$ cat src/rtl/shifter_pipe_if.sv
// shifter_pipe_if
//   Handshake bundle between the operand-fetch side, the pipelined barrel
//   shifter and the ALU result mux.
//   Parameter:
//     WIDTH      operand width (power of two, >= 4)
//   Signals:
//     in_valid   operation present            (master -> slave)
//     in_ready   shifter can accept           (slave  -> master)
//     in_data    operand, WIDTH bits          (master -> slave)
//     in_amt     shift amount, $clog2(WIDTH)  (master -> slave)
//     in_op      00 SRL, 01 SLL, 10 SRA, 11 ROR (master -> slave)
//     out_valid  result present               (slave  -> master)
//     out_ready  downstream accepts result    (master -> slave)
//     out_data   shifted result, WIDTH bits   (slave  -> master)
//   The master modport is the environment around the shifter; the slave
//   modport is the shifter itself.
interface shifter_pipe_if #(
  parameter int WIDTH = 32
);
  localparam int SHW = $clog2(WIDTH);

  logic             in_valid;
  logic             in_ready;
  logic [WIDTH-1:0] in_data;
  logic [SHW-1:0]   in_amt;
  logic [1:0]       in_op;
  logic             out_valid;
  logic             out_ready;
  logic [WIDTH-1:0] out_data;

  modport master (
    output in_valid, in_data, in_amt, in_op, out_ready,
    input  in_ready, out_valid, out_data
  );

  modport slave (
    input  in_valid, in_data, in_amt, in_op, out_ready,
    output in_ready, out_valid, out_data
  );
endinterface

$ cat src/rtl/shifter_pipe.sv
// shifter_pipe
//   Pipelined barrel shifter: SRL, SLL, SRA and optional ROR on a WIDTH-bit
//   operand. There are $clog2(WIDTH) register stages; stage k shifts by 2^k
//   when amount bit k is set. Stages form an elastic chain with a
//   combinational ready path, so one operation per cycle is sustained and
//   back-pressure stalls the chain without loss or duplication.
//   Ports:
//     clk    rising-edge clock
//     rst_n  asynchronous active-low reset (clears every stage)
//     bus    shifter_pipe_if.slave (in_* request side, out_* result side)
//   Configuration macro:
//     SHIFTER_PIPE_ROTATE_EN  defined: op 11 rotates right.
//                             undefined: no rotate logic; op 11 acts as SRL.
module shifter_pipe #(
  parameter int WIDTH = 32
) (
  input  logic          clk,
  input  logic          rst_n,
  shifter_pipe_if.slave bus
);
  localparam int SHW = $clog2(WIDTH);

  // Per-stage registers
  logic [SHW-1:0]            valid_q, valid_d;
  logic [SHW-1:0][WIDTH-1:0] data_q,  data_d;
  logic [SHW-1:0][1:0]       op_q,    op_d;
  logic [SHW-1:0][SHW-1:0]   amt_q,   amt_d;
  logic [SHW-1:0]            sign_q,  sign_d;

  // What each stage would load if it advances
  logic [SHW-1:0]            src_valid;
  logic [SHW-1:0][WIDTH-1:0] src_data;
  logic [SHW-1:0][1:0]       src_op;
  logic [SHW-1:0][SHW-1:0]   src_amt;
  logic [SHW-1:0]            src_sign;

  logic [SHW-1:0]            load;

  // Shift by a fixed power of two. SRA fills with the sign captured at
  // entry rather than the current MSB.
  function automatic logic [WIDTH-1:0] stage_shift(
    input logic [WIDTH-1:0] d,
    input logic [1:0]       op,
    input logic             sign,
    input int               sh
  );
    logic [WIDTH-1:0] hi_mask;
    hi_mask     = ~({WIDTH{1'b1}} >> sh);
    stage_shift = d >> sh;
    case (op)
      2'b01:   stage_shift = d << sh;
      2'b10:   stage_shift = (d >> sh) | (sign ? hi_mask : '0);
`ifdef SHIFTER_PIPE_ROTATE_EN
      2'b11:   stage_shift = (d >> sh) | (d << (WIDTH - sh));
`endif
      default: stage_shift = d >> sh;
    endcase
  endfunction

  // Stage 0 is fed from the bus, every later stage from its predecessor.
  generate
    for (genvar gi = 0; gi < SHW; gi++) begin : g_src
      if (gi == 0) begin : g_head
        assign src_valid[gi] = bus.in_valid;
        assign src_data[gi]  = bus.in_data;
        assign src_op[gi]    = bus.in_op;
        assign src_amt[gi]   = bus.in_amt;
        assign src_sign[gi]  = bus.in_data[WIDTH-1];
      end else begin : g_body
        assign src_valid[gi] = valid_q[gi-1];
        assign src_data[gi]  = data_q[gi-1];
        assign src_op[gi]    = op_q[gi-1];
        assign src_amt[gi]   = amt_q[gi-1];
        assign src_sign[gi]  = sign_q[gi-1];
      end
    end
  endgenerate

  always_comb begin
    logic nxt_load;
    load    = '0;
    valid_d = valid_q;
    data_d  = data_q;
    op_d    = op_q;
    amt_d   = amt_q;
    sign_d  = sign_q;

    // Ready chain from the output back to the input: a stage may load when
    // it is empty or its contents move on this cycle. (!v || (v && x))
    // reduces to (!v || x).
    nxt_load = bus.out_ready;
    for (int k = SHW - 1; k >= 0; k--) begin
      load[k]  = !valid_q[k] || nxt_load;
      nxt_load = load[k];
    end

    for (int k = 0; k < SHW; k++) begin
      if (load[k]) begin
        valid_d[k] = src_valid[k];
        op_d[k]    = src_op[k];
        amt_d[k]   = src_amt[k];
        sign_d[k]  = src_sign[k];
        data_d[k]  = src_amt[k][k]
                     ? stage_shift(src_data[k], src_op[k], src_sign[k], 1 << k)
                     : src_data[k];
      end
    end
  end

  always_ff @(posedge clk or negedge rst_n) begin
    if (!rst_n) begin
      valid_q <= '0;
      data_q  <= '0;
      op_q    <= '0;
      amt_q   <= '0;
      sign_q  <= '0;
    end else begin
      valid_q <= valid_d;
      data_q  <= data_d;
      op_q    <= op_d;
      amt_q   <= amt_d;
      sign_q  <= sign_d;
    end
  end

  assign bus.in_ready  = load[0];
  assign bus.out_valid = valid_q[SHW-1];
  assign bus.out_data  = data_q[SHW-1];

  // The last stage's control fields have no further consumer.
  logic unused_tail;
  assign unused_tail = ^{op_q[SHW-1], amt_q[SHW-1], sign_q[SHW-1]};
endmodule
$ cat src/flat_wrapper.sv
// flat-port wrapper written by rule: the top's interface ports become plain ports
module shifter_pipe_flat 
#(
  parameter int WIDTH = 32
)
  (clk, rst_n, bus_in_valid, bus_in_data, bus_in_amt, bus_in_op, bus_out_ready, bus_in_ready, bus_out_valid, bus_out_data);
  shifter_pipe_if #(.WIDTH(WIDTH)) bus_i ();
  input  logic clk;
  input  logic rst_n;
  input wire logic [$bits(bus_i.in_valid)-1:0] bus_in_valid;
  input wire logic [$bits(bus_i.in_data)-1:0] bus_in_data;
  input wire logic [$bits(bus_i.in_amt)-1:0] bus_in_amt;
  input wire logic [$bits(bus_i.in_op)-1:0] bus_in_op;
  input wire logic [$bits(bus_i.out_ready)-1:0] bus_out_ready;
  output wire logic [$bits(bus_i.in_ready)-1:0] bus_in_ready;
  output wire logic [$bits(bus_i.out_valid)-1:0] bus_out_valid;
  output wire logic [$bits(bus_i.out_data)-1:0] bus_out_data;
  assign bus_i.in_valid = bus_in_valid;
  assign bus_i.in_data = bus_in_data;
  assign bus_i.in_amt = bus_in_amt;
  assign bus_i.in_op = bus_in_op;
  assign bus_i.out_ready = bus_out_ready;
  assign bus_in_ready = bus_i.in_ready;
  assign bus_out_valid = bus_i.out_valid;
  assign bus_out_data = bus_i.out_data;
  shifter_pipe #(.WIDTH(WIDTH)) u_core (.clk(clk), .rst_n(rst_n), .bus(bus_i));
endmodule
$ cat config.mk
export PLATFORM = ihp-sg13g2
export DESIGN_NAME = shifter_pipe_flat
export DESIGN_NICKNAME = d
export VERILOG_FILES = /design/src/rtl/shifter_pipe_if.sv /design/src/rtl/shifter_pipe.sv /design/src/flat_wrapper.sv
export SDC_FILE = /design/constraint.sdc
export NUM_CORES = 1
export LEC_CHECK = 0
export BUFFER_PORTS_ARGS = -buffer_cell sg13g2_buf_2
export CORE_MARGIN = 22
export CORE_UTILIZATION = 35
export DETAILED_ROUTE_END_ITERATION = 10
export GPL_ROUTABILITY_DRIVEN = 0
export PLACE_DENSITY_LB_ADDON = 0.08
export REMOVE_ABC_BUFFERS = 1
export SLEW_MARGIN = 5
export SYNTH_ARGS = -nofsm -noshare
export SYNTH_HDL_FRONTEND = slang
export SYNTH_SLANG_ARGS = --single-unit
$ cat constraint.sdc
create_clock -name clk -period 1.4 [get_ports clk]
set_input_delay 0.28 -clock clk [delete_from_list [all_inputs] [get_ports clk]]
set_output_delay 0.28 -clock clk [all_outputs]
set_load 0.03 [all_outputs]
---- After elaboration in Yosys (flattened, before gate mapping) ----
Index checks and enable logic that the tools add are counted.
Widths: inputs -> output; s select.
word-level totals
  RAM bits ................................ 0
  bits in registers ....................... 197
  memory bits (read-only) ................. 0
  bits of input ports ..................... 43
  bits in latches ......................... 0
  output and inout bits ................... 34
  memories ................................ 0
  logic and storage cells ................. 62
cells by class
  reductions and logical operators ........ 10
  div/mod/pow operators ................... 0
  $add $sub $neg .......................... 0
  $mul .................................... 0
  equal/unequal tests ..................... 10
  bitwise operators ....................... 5
  $lt $le $gt $ge ......................... 0
  shift operators ......................... 0
  muxes and demuxes ....................... 15
operator list
  operator            count
  $mux 32             10
  $pmux 32 s2         5
  $or 16x32->32       1
  $or 24x32->32       1
  $or 28x32->32       1
  $or 30x32->32       1
  $or 31x32->32       1
  $eq 2x1->1 const B  5
  $eq 2x2->1 const B  5
  $logic_not 1->1     5
  $logic_or 1x1->1    5

---- Depth between registers and ports, before layout ----
Gate-level depths: netlist of the first run.
  depth after elaboration ................. 6
  mapped depth ............................ 9
  depth with buffers taken out ............ 5

---- Least setup slack after synthesis of the first run ----
OpenSTA, ideal clock, no wires.
  kind .................................... register -> output
  from .................................... reg u_core.valid_q[4]
  to ...................................... out bus_in_ready
  required time ........................... 1.120 ns
  slack ................................... 0.279 ns
  stages on the path, launching flop included .. 7
  buffers on the path ..................... 3
  arrival time ............................ 0.841 ns
  path through ............................ dfrbpq_1 nor2b_2 buf_8 and3_2 buf_8 inv_8 buf_4
on the way
  cells in the longest elaborated chain, start to end .. 6
ends and longest elaborated chain
  what                            RTL line             RTL
  start: declaration              shifter_pipe.sv:24   logic [SHW-1:0] valid_q, valid_d;
  start signal: assignment        shifter_pipe.sv:118  valid_q <= valid_d;
  $logic_not 1->1                 shifter_pipe.sv:93   load[k] = !valid_q[k] || nxt_load;
  $logic_or 1x1->1 (5 in series)  shifter_pipe.sv:93
  end: declaration                flat_wrapper.sv:15   output wire logic [$bits(bus_i.in_ready)-1:0] bus_in_ready;
Every way passes these cells.

---- Worst setup path after layout of the first run ----
Ends and elaborated chain as after synthesis.

==> results of run 1 <==
==> cells by family after synthesis <==
logic type / count (synthesis)
buffers and inverters: 133
and+or+nand+nor: 329
AOI/OAI and AO/OA: 347
DFF: 187
muxes: 122
==> cell usage in the layout, fill, tap and decap left out, types with 5 or more instances in the layout <==
cell type	Yosys	layout
sg13g2_a21o_1	29	29
sg13g2_a21oi_1	55	55
sg13g2_buf_1	66	137
sg13g2_buf_16	1	16
sg13g2_buf_2	40	109
sg13g2_buf_4	13	7
sg13g2_buf_8	9	52
sg13g2_dfrbpq_1	187	185
sg13g2_inv_1	3	8
sg13g2_mux2_1	122	122
sg13g2_nand2_1	136	136
sg13g2_nand2b_1	39	39
sg13g2_nand3_1	35	35
sg13g2_nand3b_1	5	5
sg13g2_nor2b_1	103	103
sg13g2_o21ai_1	260	260
==> worst register-to-register path, delay by kind of cell, from the launching register on <==
family	cells	stage delay [ns]
simple gates	1	0.14
buf+inv	4	0.68
compound gates	1	0.14
flops	1	0.19
==> power by group <==
part	internal, mW	switching (mW)
Sequential	9.43	0.920
Clock	3.40	1.71
Combinational	2.00	2.13
==> flip-flops by register name (all words and copies together) (netlist names) <==
signal and flops:
u_core.amt_q 10, u_core.op_q 8, u_core.valid_q 5, u_core.sign_q 4, u_core.bus.out_data 32, u_core.data_q 128
==> final timing paths <==
path                                                end                     from  slack, ns  cells after the start
min in group asynchronous              u_core.amt_q[19]                    rst_n       0.35                      2
worst min register to register  u_core.bus.out_data[16]  u_core.bus.out_data[16]       0.28                      2
max in group asynchronous             u_core.data_q[65]                    rst_n       0.61                      4
worst max register to register  u_core.bus.out_data[10]        u_core.valid_q[4]       0.14                      6
worst max-delay path                       bus_in_ready        u_core.valid_q[4]       0.08                      4
worst min-delay path                  u_core.valid_q[0]             bus_in_valid       0.07                      2
==> metrics by stage <==
stage | cell area [sq um] | TNS [ns] | worst slack, ns
after global routing | 21500 | -0.0268 | -0.0268
after CTS | 21500 | 0 | 0.00814
after global placement | 19900 | 0 | 0.101
after floorplan | 17400 | -84.21 | -0.883
final | 21500 | 0 | 0.0769
after detailed placement | 19900 | 0 | 0.0941
==> repair_timing <==
| item | CTS | global route |
|---|---|---|
| pin swaps | 2 | 1 |
| setup buffers | 4 | 1 |
| gates resized for setup | 4 | 2 |
| setup endpoints to repair | 1 | 3 |
| hold buffers | 0 | 0 |
| gates cloned | 0 | 0 |
==> layout make-up <==
type / count / area [sq um]
flip-flops and latches: 187 / 9160
fillers: 3265 / 30900
clock inverters: 5 / 27.2
inverters: 4 / 34.5
clock buffers: 49 / 1500
multi-input cells: 798 / 8240
repair buffers: 272 / 2530
==> metal layers <==
layer | vias up | track usage [%]
Metal1 | 4357 | -
Metal2 | 3737 | 15.1
Metal3 | 90 | 10.5
Metal4 | 4 | 0.0793
Metal5 | - | 0
==> parameters.txt, run 1 <==
Parameter                              Value

Logic synthesis
  Synth Register Bits ... 187
  Complex-gate fraction of the synthesized area ... 17.4%
  Number of library cell types mapped by synthesis ... 23
  Simple-gate area share of the yosys netlist ... 14.8%
  Xor/xnor cell area share of the yosys netlist ... 0%
  Post-synthesis sequential area ratio ... 48.9%
  Number of standard cells after synthesis ... 1118
  Cell with the most instances after synthesis ... sg13g2_o21ai_1
  Main area contributors after synthesis ... sg13g2_dfrbpq_1, sg13g2_o21ai_1, sg13g2_mux2_1
  Dominant combinational cell family by area after synthesis ... compound AO/OA/AOI/OAI gates
  Main flop type after synthesis ... sg13g2_dfrbpq_1
  Post-synthesis mux area share ... 11.8%
  Library cell with the largest summed area after synthesis ... sg13g2_dfrbpq_1
  Post-Synthesis Mean Instance Area ... 16.7 sq um
  Synthesis warning total ... 1
  Portion of synthesized cell area occupied by the leading cell type ... 48.9%
  Post-synth top cells ... sg13g2_o21ai_1, sg13g2_dfrbpq_1, sg13g2_nand2_1, sg13g2_mux2_1, sg13g2_nor2b_1
  Total standard cell area after synthesis ... 18700 sq um

Floorplanning
  Die width ... 275 um
  Number of ports placed on the die boundary ... 77
  Area of the core ... 52400 sq um
  Height of the chip ... 275 um
  Row cnt ... 60
  Total number of tap cells ... 0
  Die area ... 75800 sq um
  Initial cell density of the core ... 35.7%

Place
  PortBufs ... 76
  HPWL after detailed placement ... 28300 um
  Placed cell count ... 1256

STA
  Count of endpoints failing setup in the final report ... 0
  Slew at the pin closest to its max-slew limit ... 0.536 ns
  Maximum frequency from static timing analysis ... 0.756 GHz
  Min Hold Slack ... 0.0690 ns
  Setup clock skew after layout ... 0.00540 ns
  Share of the cycle needed by the critical path after routing ... 94.5%
  Relative slew margins ... 78.6%
  Number of max-fanout violations in the final report ... 1
  Setup repair after global routing missed its margin ... yes
  Number of slew-limit violations in the final report ... 0
  Final Hold Violating Endpoints ... 0
  Post-layout min period ... 1.32 ns

Final layout
  Non-filler instance count after layout ... 1315
  Util after Layout ... 41.1%
  Area grow syn2layout ... 14.9%
  Final net count ... 1355
  N_diodes ... 0
  Share of layout cells above drive strength 1 ... 14.6%

Clock network
  Later-pin clock latency in the skew report ... 0.37 ns
  Cell at the root of the clock tree ... sg13g2_buf_8
  Clock slew at the register clock pins of the worst setup and hold paths ... 0.03 ns
  Number of H-tree levels ... 5
  Clock Sink Count ... 187
  TritonCTS clock tree ... done
  Worst-case clock buffer depth ... 3
  TritonCTS Buffers ... 49

Outcome
  Status ... complete, but fails checks
  Violated checks ... fanout limit

Route
  Routed length per instance ... 27.4 um
  Highest routing layer actually used ... Metal5
  Metal2 WL ... 18700 um
  Number of routed nets with antenna violations ... 0
  Number of remaining DRC errors ... 0
  Pre-Repair DR Iteration Count ... 4
  1st-iter DRT viols ... 260
  Total Routed Length ... 36000 um
  DR vias/cell ... 6.23
  WL Metal4 ... 796 um
  Metal3 routed wirelength ... 16500 um
  Vias ... 8188

Setup path
  Critical path buffers and inverters ... 2
  Required time at the endpoint of the critical path ... 1.12 ns
  Critical path peak fanout ... 3
  Startpoint type of the worst setup path ... flop
  Kind of cell adding the most delay to the critical path ... simple AND/OR/NAND/NOR gates
  Critical path's largest stage delay ... 0.22 ns
  Ordered list of cells on the worst path ... nor2b_2 > and3_2 > inv_8 > buf_8
  Arrival time worst endpoint ... 1.04 ns
  Category of the worst setup path capture point ... output pin
  Master of the slowest instance on the critical path ... sg13g2_and3_2
  Critical setup path kind ... reg2out

Pwr
  PD cells ... 911 nW/um^2
  Worst VDD drop ... 0.0188 V
  Total leakage power ... 2060 nW
  Tot Pwr ... 19.6 mW

Global route
  All-Layer GR Usage ... 6.30%
  Number of global-route vias before repair ... 8771
  Antenna violations before repair ... 0
  Global-route wire length before repair ... 56600 um
  Total congestion overflow ... 0
  Maximum number of pins on one net before global-route repair ... 17

Flow run
  Max-Cap Viols ... 0

Worst hold path
  Hold WC Path Type ... in2reg
No activity file was read; power rests on OpenSTA's default activity.
==> run 2, diff against run 1 <==
ABC_AREA = 1   (was unset)
==> run 2 against run 1 <==
  * The flow finishes with violations (fanout limit, setup timing)
  * Via count increased by 21%
  * Global-route usage increased by 0.70 points
  * Non-clock buffer count increased by 31
  * Critical path type unchanged
  * Critical endpoint unchanged
  * Largest power group unchanged
==> parameters.txt, run 2 <==
Parameter                              Value

Outcome
  Status ... complete, but fails checks (unchanged)
  Violated checks ... fanout limit, setup timing (was fanout limit)

Pwr
  Tot Pwr ... 19.5 mW (was 19.6 mW)
  Portion of total power attributed to combinational logic ... 20.9% (was 21.1%)
  Flop pwr share ... 52.9% (was 52.8%)
  Int Pwr ... 14.5 mW (was 14.8 mW)
  Fraction of power spent switching nets ... 26.0% (was 24.3%)
  Total leakage power ... 2080 nW (was 2060 nW)
  PD cells ... 878 nW/um^2 (was 911 nW/um^2)
  Switching power total ... 5.07 mW (was 4.76 mW)
  Worst VDD drop ... 0.0261 V (was 0.0188 V)
  Clock network fraction of total power ... 26.2% (was 26.1%)

Route
  Highest routing layer actually used ... Metal4 (was Metal5)
  Metal2 WL ... 21700 um (was 18700 um)
  Pre-Repair DR Iteration Count ... 5 (was 4)
  Number of routed nets with antenna violations ... 0 (unchanged)
  Total Routed Length ... 41000 um (was 36000 um)
  Routed length per instance ... 24.5 um (was 27.4 um)
  DR vias/cell ... 5.93 (was 6.23)
  1st-iter DRT viols ... 560 (was 260)
  Number of remaining DRC errors ... 0 (unchanged)
  Vias ... 9899 (was 8188)
  WL Metal4 ... 1170 um (was 796 um)
  Metal3 routed wirelength ... 18100 um (was 16500 um)

Final layout
  Final net count ... 1709 (was 1355)
  Most flops, register ... u_core.data_q (unchanged)
  Share of layout cells above drive strength 1 ... 10.9% (was 14.6%)
  N_diodes ... 0 (unchanged)
  Largest register FFs ... 128 (unchanged)
  Area grow syn2layout ... 15.3% (was 14.9%)
  Commonest cells after routing, fill and taps aside ... sg13g2_nand2_1, sg13g2_dfrbpq_1, sg13g2_buf_1 (was sg13g2_o21ai_1, sg13g2_dfrbpq_1, sg13g2_buf_1)
  Most common cell after layout, fill and taps aside ... sg13g2_nand2_1 (was sg13g2_o21ai_1)

Logic synthesis
  Post-synth top cells ... sg13g2_nand2_1, sg13g2_dfrbpq_1, sg13g2_a21oi_1, sg13g2_nor2_1, sg13g2_nand3_1 (was sg13g2_o21ai_1, sg13g2_dfrbpq_1, sg13g2_nand2_1, sg13g2_mux2_1, sg13g2_nor2b_1)
  Post-Synthesis Mean Instance Area ... 13.3 sq um (was 16.7 sq um)
  Main flop type after synthesis ... sg13g2_dfrbpq_1 (unchanged)
  Library cell with the largest summed area after synthesis ... sg13g2_dfrbpq_1 (unchanged)
  Portion of synthesized cell area occupied by the leading cell type ... 47.5% (was 48.9%)
  Main area contributors after synthesis ... sg13g2_dfrbpq_1, sg13g2_nand2_1, sg13g2_a21oi_1 (was sg13g2_dfrbpq_1, sg13g2_o21ai_1, sg13g2_mux2_1)
  Number of standard cells after synthesis ... 1450 (was 1118)
  Post-synthesis sequential area ratio ... 47.5% (was 48.9%)
  Cell with the most instances after synthesis ... sg13g2_nand2_1 (was sg13g2_o21ai_1)
  Synthesis warning total ... 1 (unchanged)
  Synth Register Bits ... 187 (unchanged)
  Number of library cell types mapped by synthesis ... 20 (was 23)
  Total standard cell area after synthesis ... 19300 sq um (was 18700 sq um)

Global route
  Total congestion overflow ... 0 (unchanged)
  Maximum number of pins on one net before global-route repair ... 17 (unchanged)
  All-Layer GR Usage ... 7.00% (was 6.30%)
  Antenna violations before repair ... 0 (unchanged)
  Global-route wire length before repair ... 64700 um (was 56600 um)
  Number of global-route vias before repair ... 10300 (was 8771)

Floorplanning
  Total number of tap cells ... 0 (unchanged)
  Row cnt ... 61 (was 60)
  Initial cell density of the core ... 35.7% (about the same)
  Die area ... 77700 sq um (was 75800 sq um)
  Die width ... 279 um (was 275 um)
  Height of the chip ... 279 um (was 275 um)
  Area of the core ... 54000 sq um (was 52400 sq um)
  Number of ports placed on the die boundary ... 77 (unchanged)

Setup path
  Critical path peak fanout ... 2 (was 3)
  Startpoint type of the worst setup path ... flop (unchanged)
  Reg2reg end ... u_core.data_q[31] (was u_core.bus.out_data[10])
  Kind of cell adding the most delay to the critical path ... buffers and inverters (was simple AND/OR/NAND/NOR gates)
  Reg2Reg Setup Slack ... 0.14 ns (about the same)
  Ordered list of cells on the worst path ... nand3_1 > buf_4 > nor3_2 > buf_8 > nand2_2 > buf_8 (was nor2b_2 > and3_2 > inv_8 > buf_8)
  Master of the slowest instance on the critical path ... sg13g2_dfrbpq_2 (was sg13g2_and3_2)
  Critical path's largest stage delay ... 0.18 ns (was 0.22 ns)
  Critical path buffers and inverters ... 3 (was 2)
  Required time at the endpoint of the critical path ... 1.12 ns (about the same)
  Crit-path most repeated cell ... sg13g2_buf_8
  Critical setup path kind ... reg2out (unchanged)
  Category of the worst setup path capture point ... output pin (unchanged)
  Reg-to-reg startpoint ... u_core.valid_q[3] (was u_core.valid_q[4])
  Number of cell instances on the worst register-to-register path ... 10 (was 6)
  Arrival time worst endpoint ... 1.14 ns (was 1.04 ns)
  Startpoint of the most critical setup path ... u_core.valid_q[3] (was u_core.valid_q[4])

Clock network
  Worst-case clock buffer depth ... 3 (unchanged)
  Clock Sink Count ... 187 (unchanged)
  Later-pin clock latency in the skew report ... 0.37 ns (about the same)
  Cell at the root of the clock tree ... sg13g2_buf_8 (unchanged)
  TritonCTS clock tree ... done (unchanged)
  Clock slew at the register clock pins of the worst setup and hold paths ... 0.03 ns (about the same)
  Number of H-tree levels ... 5 (unchanged)
  # hold bufs at CTS ... 0 (unchanged)
  TritonCTS Buffers ... 49 (unchanged)

Place
  HPWL after detailed placement ... 32500 um (was 28300 um)
  PortBufs ... 76 (unchanged)

STA
  Relative slew margins ... 87.7% (was 78.6%)
  Final Hold Violating Endpoints ... 0 (unchanged)
  Min Hold Slack ... 0.0642 ns (was 0.0690 ns)
  Share of the cycle needed by the critical path after routing ... 101% (was 94.5%)
  Slew at the pin closest to its max-slew limit ... 0.308 ns (was 0.536 ns)
  Number of max-fanout violations in the final report ... 1 (unchanged)
  Setup clock skew after layout ... 0.00574 ns (was 0.00540 ns)
  Fin worst setup slack ... -0.0199 ns (was 0.0769 ns)
  Number of slew-limit violations in the final report ... 0 (unchanged)
  Count of endpoints failing setup in the final report ... 1 (was 0)
  Setup repair after global routing missed its margin ... yes (unchanged)
  Maximum frequency from static timing analysis ... 0.704 GHz (was 0.756 GHz)
  Post-layout min period ... 1.42 ns (was 1.32 ns)

Worst hold path
  Worst min-delay path endpoint ... u_core.valid_q[0] (unchanged)
  Worst hold path depth ... 2 (unchanged)
  Startpoint of the worst hold path ... bus_in_valid (unchanged)
  Hold WC Path Type ... in2reg (unchanged)

Flow run
  Max-Cap Viols ... 0 (unchanged)
==> run 2: cell types whose count changed in the layout (fill, tap and decap cells not counted), sizes merged, moves of 5 or more <==
| cell | previous run | this run |
|---|---|---|
| a21o | 29 | 0 |
| a21oi | 55 | 170 |
| a22oi | 3 | 44 |
| buf | 321 | 352 |
| inv | 9 | 102 |
| mux2 | 122 | 2 |
| nand2 | 136 | 456 |
| nand3 | 35 | 116 |
| nand3b | 5 | 0 |
| nor2 | 3 | 121 |
| nor2b | 105 | 0 |
| o21ai | 260 | 79 |
==> run 2: per-layer routing <==
metal / track usage [%] / up-vias
Metal5: 0 / -
Metal4: 0.0669 / 0
Metal3: 11.1 / 190
Metal2: 17.5 / 4452
Metal1: - / 5257
==> run 2: layout make-up <==
class | count | area (sq um)
clock inverter | 5 | 27.2
timing repair buffer | 303 | 2610
inverter | 97 | 537
sequential | 187 | 9160
multi-input combinational | 1028 | 8400
clock buffer | 49 | 1500
fill | 3533 | 31800
==> run 2: cells by family (layout without fill, tap and decap cells) <==
| logic type | Yosys count | in the layout | synth area share, % |
|---|---|---|---|
| AOI/OAI and AO/OA | 293 | 293 | 14.2 |
| buffers and inverters | 235 | 454 | 8.97 |
| DFF | 187 | 187 | 47.5 |
| muxes | 2 | 2 | 0.188 |
| and+or+nand+nor | 733 | 733 | 29.2 |
==> run 2: how the worst max path moves through the flow <==
| stage | cells past startpoint | end |
|---|---|---|
| 2_1_floorplan | 4 | u_core.amt_q[7] |
| 3_3_place_gp | 10 | u_core.data_q[30] |
| 3_5_place_dp | 10 | u_core.op_q[2] |
| 4_1_cts | 6 | bus_in_ready |
| 5_1_grt | 6 | bus_in_ready |
| 6_report | 6 | bus_in_ready |
==> run 2: metrics by stage <==
step,worst slack (ns),instances,area [sq um],TNS (ns),util [%]
4_1_cts,-0.123,1669,22200,-0.123,41.2
5_1_grt,-0.166,1669,22200,-0.166,41.2
2_1_floorplan,-1.62,1312,18100,-165.03,-
3_3_place_gp,-0.000886,1607,20600,-0.00137,38.2
6_report,-0.0199,1669,22200,-0.0199,41.2
3_5_place_dp,-0.223,1609,20600,-4.35,38.2
==> run 2: what timing repair did <==
item | 4_1_cts | 5_1_grt
setup endpoints to repair | 25 | 22
pin swaps | 2 | 1
setup buffers | 6 | 0
resized for setup | 6 | 2
==> run 2: power groups by stage <==
stage | Sequential (mW) | Clock, mW | Combinational (mW)
2_1_floorplan | 10.6 | 0 | 2.13
3_3_place_gp | 10.4 | 0 | 4.10
3_5_place_dp | 10.4 | 0 | 4.08
4_1_cts | 10.4 | 5.20 | 4.13
5_1_grt | 10.5 | 5.43 | 4.61
6_report | 10.3 | 5.11 | 4.09
==> run 3, diff against run 2 <==
--- a/config.mk
+++ b/config.mk
@@ -9,2 +9,4 @@
 export BUFFER_PORTS_ARGS = -buffer_cell sg13g2_buf_2
+export CELL_PAD_IN_SITES_DETAIL_PLACEMENT = 1
+export CELL_PAD_IN_SITES_GLOBAL_PLACEMENT = 2
 export CORE_MARGIN = 22
@@ -14,2 +16,3 @@
 export PLACE_DENSITY_LB_ADDON = 0.08
+export RECOVER_POWER = 100
 export REMOVE_ABC_BUFFERS = 1
--- a/constraint.sdc
+++ b/constraint.sdc
@@ -3,2 +3,2 @@
 set_output_delay 0.28 -clock clk [all_outputs]
-set_load 0.03 [all_outputs]
+set_load 0.1 [all_outputs]
==> run 3 against run 2 <==
  * The flow still finishes with violations (fanout limit, setup timing)
  * Final cell count up 0.96%
  * Register-to-register slack worse by 0.05 ns
  * Largest cell class unchanged
  * Critical endpoint unchanged
  * Sequential share of layout area is 0.31 points lower
==> parameters.txt, run 3 (synthesis gave the netlist of run 2 again) <==
Parameter                              Value

Setup path
  Reg2Reg Setup Slack ... 0.09 ns (was 0.14 ns)
  Reg2reg end ... u_core.data_q[101] (was u_core.data_q[31])
  Critical path peak fanout ... 2 (unchanged)
  Arrival time worst endpoint ... 1.15 ns (was 1.14 ns)
  Critical setup path kind ... reg2out (unchanged)
  Startpoint type of the worst setup path ... flop (unchanged)
  Startpoint of the most critical setup path ... u_core.valid_q[4] (was u_core.valid_q[3])
  Category of the worst setup path capture point ... output pin (unchanged)
  Required time at the endpoint of the critical path ... 1.12 ns (about the same)
  Number of cell instances on the worst register-to-register path ... 8 (was 10)
  Reg-to-reg startpoint ... u_core.valid_q[4] (was u_core.valid_q[3])

Final layout
  Sequential standard cell area ... 9160 sq um (unchanged)
  Util after Layout ... 41.5% (was 41.2%)
  Most common cell after layout, fill and taps aside ... sg13g2_nand2_1 (unchanged)
  Commonest cells after routing, fill and taps aside ... sg13g2_nand2_1, sg13g2_buf_1, sg13g2_dfrbpq_1 (was sg13g2_nand2_1, sg13g2_dfrbpq_1, sg13g2_buf_1)
  Fin area ... 22400 sq um (was 22200 sq um)
  Area grow syn2layout ... 16.2% (was 15.3%)
  Fillers ... 3957 (was 3533)
  Multi-input combinational cell area ... 8400 sq um (unchanged)
  Most flops, register ... u_core.data_q (unchanged)
  Share of layout cells above drive strength 1 ... 9.02% (was 10.9%)
  Largest register FFs ... 128 (unchanged)
  N_diodes ... 0 (unchanged)
  Final net count ... 1725 (was 1709)

Clock network
  Clock Sink Count ... 187 (unchanged)
  Clock slew at the register clock pins of the worst setup and hold paths ... 0.03 ns (about the same)
  Cell at the root of the clock tree ... sg13g2_buf_8 (unchanged)
  TritonCTS Buffers ... 49 (unchanged)
  TritonCTS clock tree ... done (unchanged)
  Number of H-tree levels ... 5 (unchanged)
  Later-pin clock latency in the skew report ... 0.38 ns (was 0.37 ns)
  Worst-case clock buffer depth ... 3 (unchanged)
  # hold bufs at CTS ... 0 (unchanged)

Flow run
  Max-Cap Viols ... 0 (unchanged)

Floorplanning
  Height of the chip ... 279 um (unchanged)
  Initial cell density of the core ... 35.7% (unchanged)
  Number of ports placed on the die boundary ... 77 (unchanged)
  Die area ... 77700 sq um (unchanged)
  Total number of tap cells ... 0 (unchanged)
  Area of the core ... 54000 sq um (unchanged)
  Die width ... 279 um (unchanged)
  Row cnt ... 61 (unchanged)

Route
  Vias ... 10000 (was 9899)
  Number of remaining DRC errors ... 0 (unchanged)
  Routed length per instance ... 25.5 um (was 24.5 um)
  Pre-Repair DR Iteration Count ... 4 (was 5)
  DR vias/cell ... 5.94 (was 5.93)
  1st-iter DRT viols ... 433 (was 560)
  Total Routed Length ... 43000 um (was 41000 um)
  Number of routed nets with antenna violations ... 0 (unchanged)

Pwr
  Flop pwr share ... 50.0% (was 52.9%)
  Total leakage power ... 1940 nW (was 2080 nW)
  Worst VDD drop ... 0.0177 V (was 0.0261 V)
  Int Pwr ... 14.4 mW (was 14.5 mW)
  Switching power total ... 6.23 mW (was 5.07 mW)
  Clock network fraction of total power ... 24.8% (was 26.2%)
  Fraction of power spent switching nets ... 30.1% (was 26.0%)
  PD cells ... 922 nW/um^2 (was 878 nW/um^2)
  Portion of total power attributed to combinational logic ... 25.3% (was 20.9%)

Worst hold path
  Startpoint of the worst hold path ... bus_in_amt[4] (was bus_in_valid)
  Worst hold path depth ... 3 (was 2)
  Hold WC Path Type ... in2reg (unchanged)
  Worst min-delay path endpoint ... u_core.amt_q[4] (was u_core.valid_q[0])

Global route
  Global-route Metal2 utilization ... 18.9% (was 17.5%)
  Total congestion overflow ... 0 (unchanged)
  Global-route wire length before repair ... 68800 um (was 64700 um)
  All-Layer GR Usage ... 7.41% (was 7.00%)
  Maximum number of pins on one net before global-route repair ... 17 (unchanged)
  Global routing usage on Metal3 ... 11.6% (was 11.1%)
  Antenna violations before repair ... 0 (unchanged)
  Busiest layer in global routing ... Metal2 (unchanged)
  Number of global-route vias before repair ... 10900 (was 10300)
  Metal4 Use GR ... 0% (was 0.0669%)

Place
  Cell Area, Placed ... 21000 sq um (was 20600 sq um)
  HPWL after detailed placement ... 34300 um (was 32500 um)
  PortBufs ... 76 (unchanged)
  Pre-CTS setup slack ... 0.0506 ns (was -0.223 ns)

STA
  Min Hold Slack ... 0.0617 ns (was 0.0642 ns)
  Fin worst setup slack ... -0.0343 ns (was -0.0199 ns)
  Post-layout min period ... 1.43 ns (was 1.42 ns)
  Relative slew margins ... 83.1% (was 87.7%)
  Share of the cycle needed by the critical path after routing ... 102% (was 101%)
  Final Hold Violating Endpoints ... 0 (unchanged)
  Slew at the pin closest to its max-slew limit ... 0.423 ns (was 0.308 ns)
  Setup repair after global routing missed its margin ... yes (unchanged)
  Setup clock skew after layout ... 0.0118 ns (was 0.00574 ns)
  Count of endpoints failing setup in the final report ... 1 (unchanged)
  Number of max-fanout violations in the final report ... 1 (unchanged)
  Number of slew-limit violations in the final report ... 0 (unchanged)
  Sum Neg Setup Slack ... -0.0343 ns (was -0.0199 ns)
  Maximum frequency from static timing analysis ... 0.697 GHz (was 0.704 GHz)

Outcome
  Violated checks ... fanout limit, setup timing (unchanged)
  Status ... complete, but fails checks (unchanged)
-- run 3: per-stage QoR --
step / total power [mW] / std cells
floorplan: 13.8 / 1312
global placement: 15.7 / 1618
detailed placement: 15.8 / 1622
CTS: 21.0 / 1687
global route: 21.8 / 1685
finish: 20.7 / 1685
-- run 3: worst max path at each step --
| stage | end |
|---|---|
| after floorplan | u_core.data_q[10] |
| after global placement | u_core.data_q[21] |
| after detailed placement | u_core.data_q[18] |
| after CTS | bus_in_ready |
| after global routing | bus_in_ready |
| final | bus_in_ready |
-- run 3: critical path, stage by stage, from the launching register on --
cell,delay (ns)
sg13g2_dfrbpq_2,0.18
sg13g2_nand3_1,0.13
sg13g2_nor3_2,0.12
sg13g2_buf_8,0.11
sg13g2_nand2_2,0.05
sg13g2_buf_8,0.09
sg13g2_buf_16,0.08
-- run 3: repair_timing --
action | CTS | global route
resized for setup | 12 | 4
hold endpoints to repair | 0 | 0
setup endpoints to repair | 1 | 50
setup buffers | 11 | 2
pin swaps | 2 | 2
-- run 3: final cells by class --
| type | instances | share of cell area, % |
|---|---|---|
| Inverter | 97 | 2.36 |
| Timing Repair Buffer | 319 | 12.4 |
| Clock inverter | 5 | 0.121 |
| Clock buffer | 49 | 6.71 |
| Sequential cell | 187 | 40.9 |
| Multi-Input combinational cell | 1028 | 37.5 |
-- run 3: power by group through the flow --
stage          logic [mW]  clock network (mW)  registers, mW
6_report             5.22                5.12           10.3
5_1_grt              5.79                5.45           10.5
4_1_cts              5.44                5.23           10.4
3_5_place_dp         5.39                   0           10.4
3_3_place_gp         5.36                   0           10.4
2_1_floorplan        2.15                   0           11.7
-- run 3: per-layer routing --
layer / share of wire [%] / wire length [um]
Metal5: 0 / 0
Metal4: 2.1 / 903
Metal3: 44 / 18700
Metal2: 54 / 23400
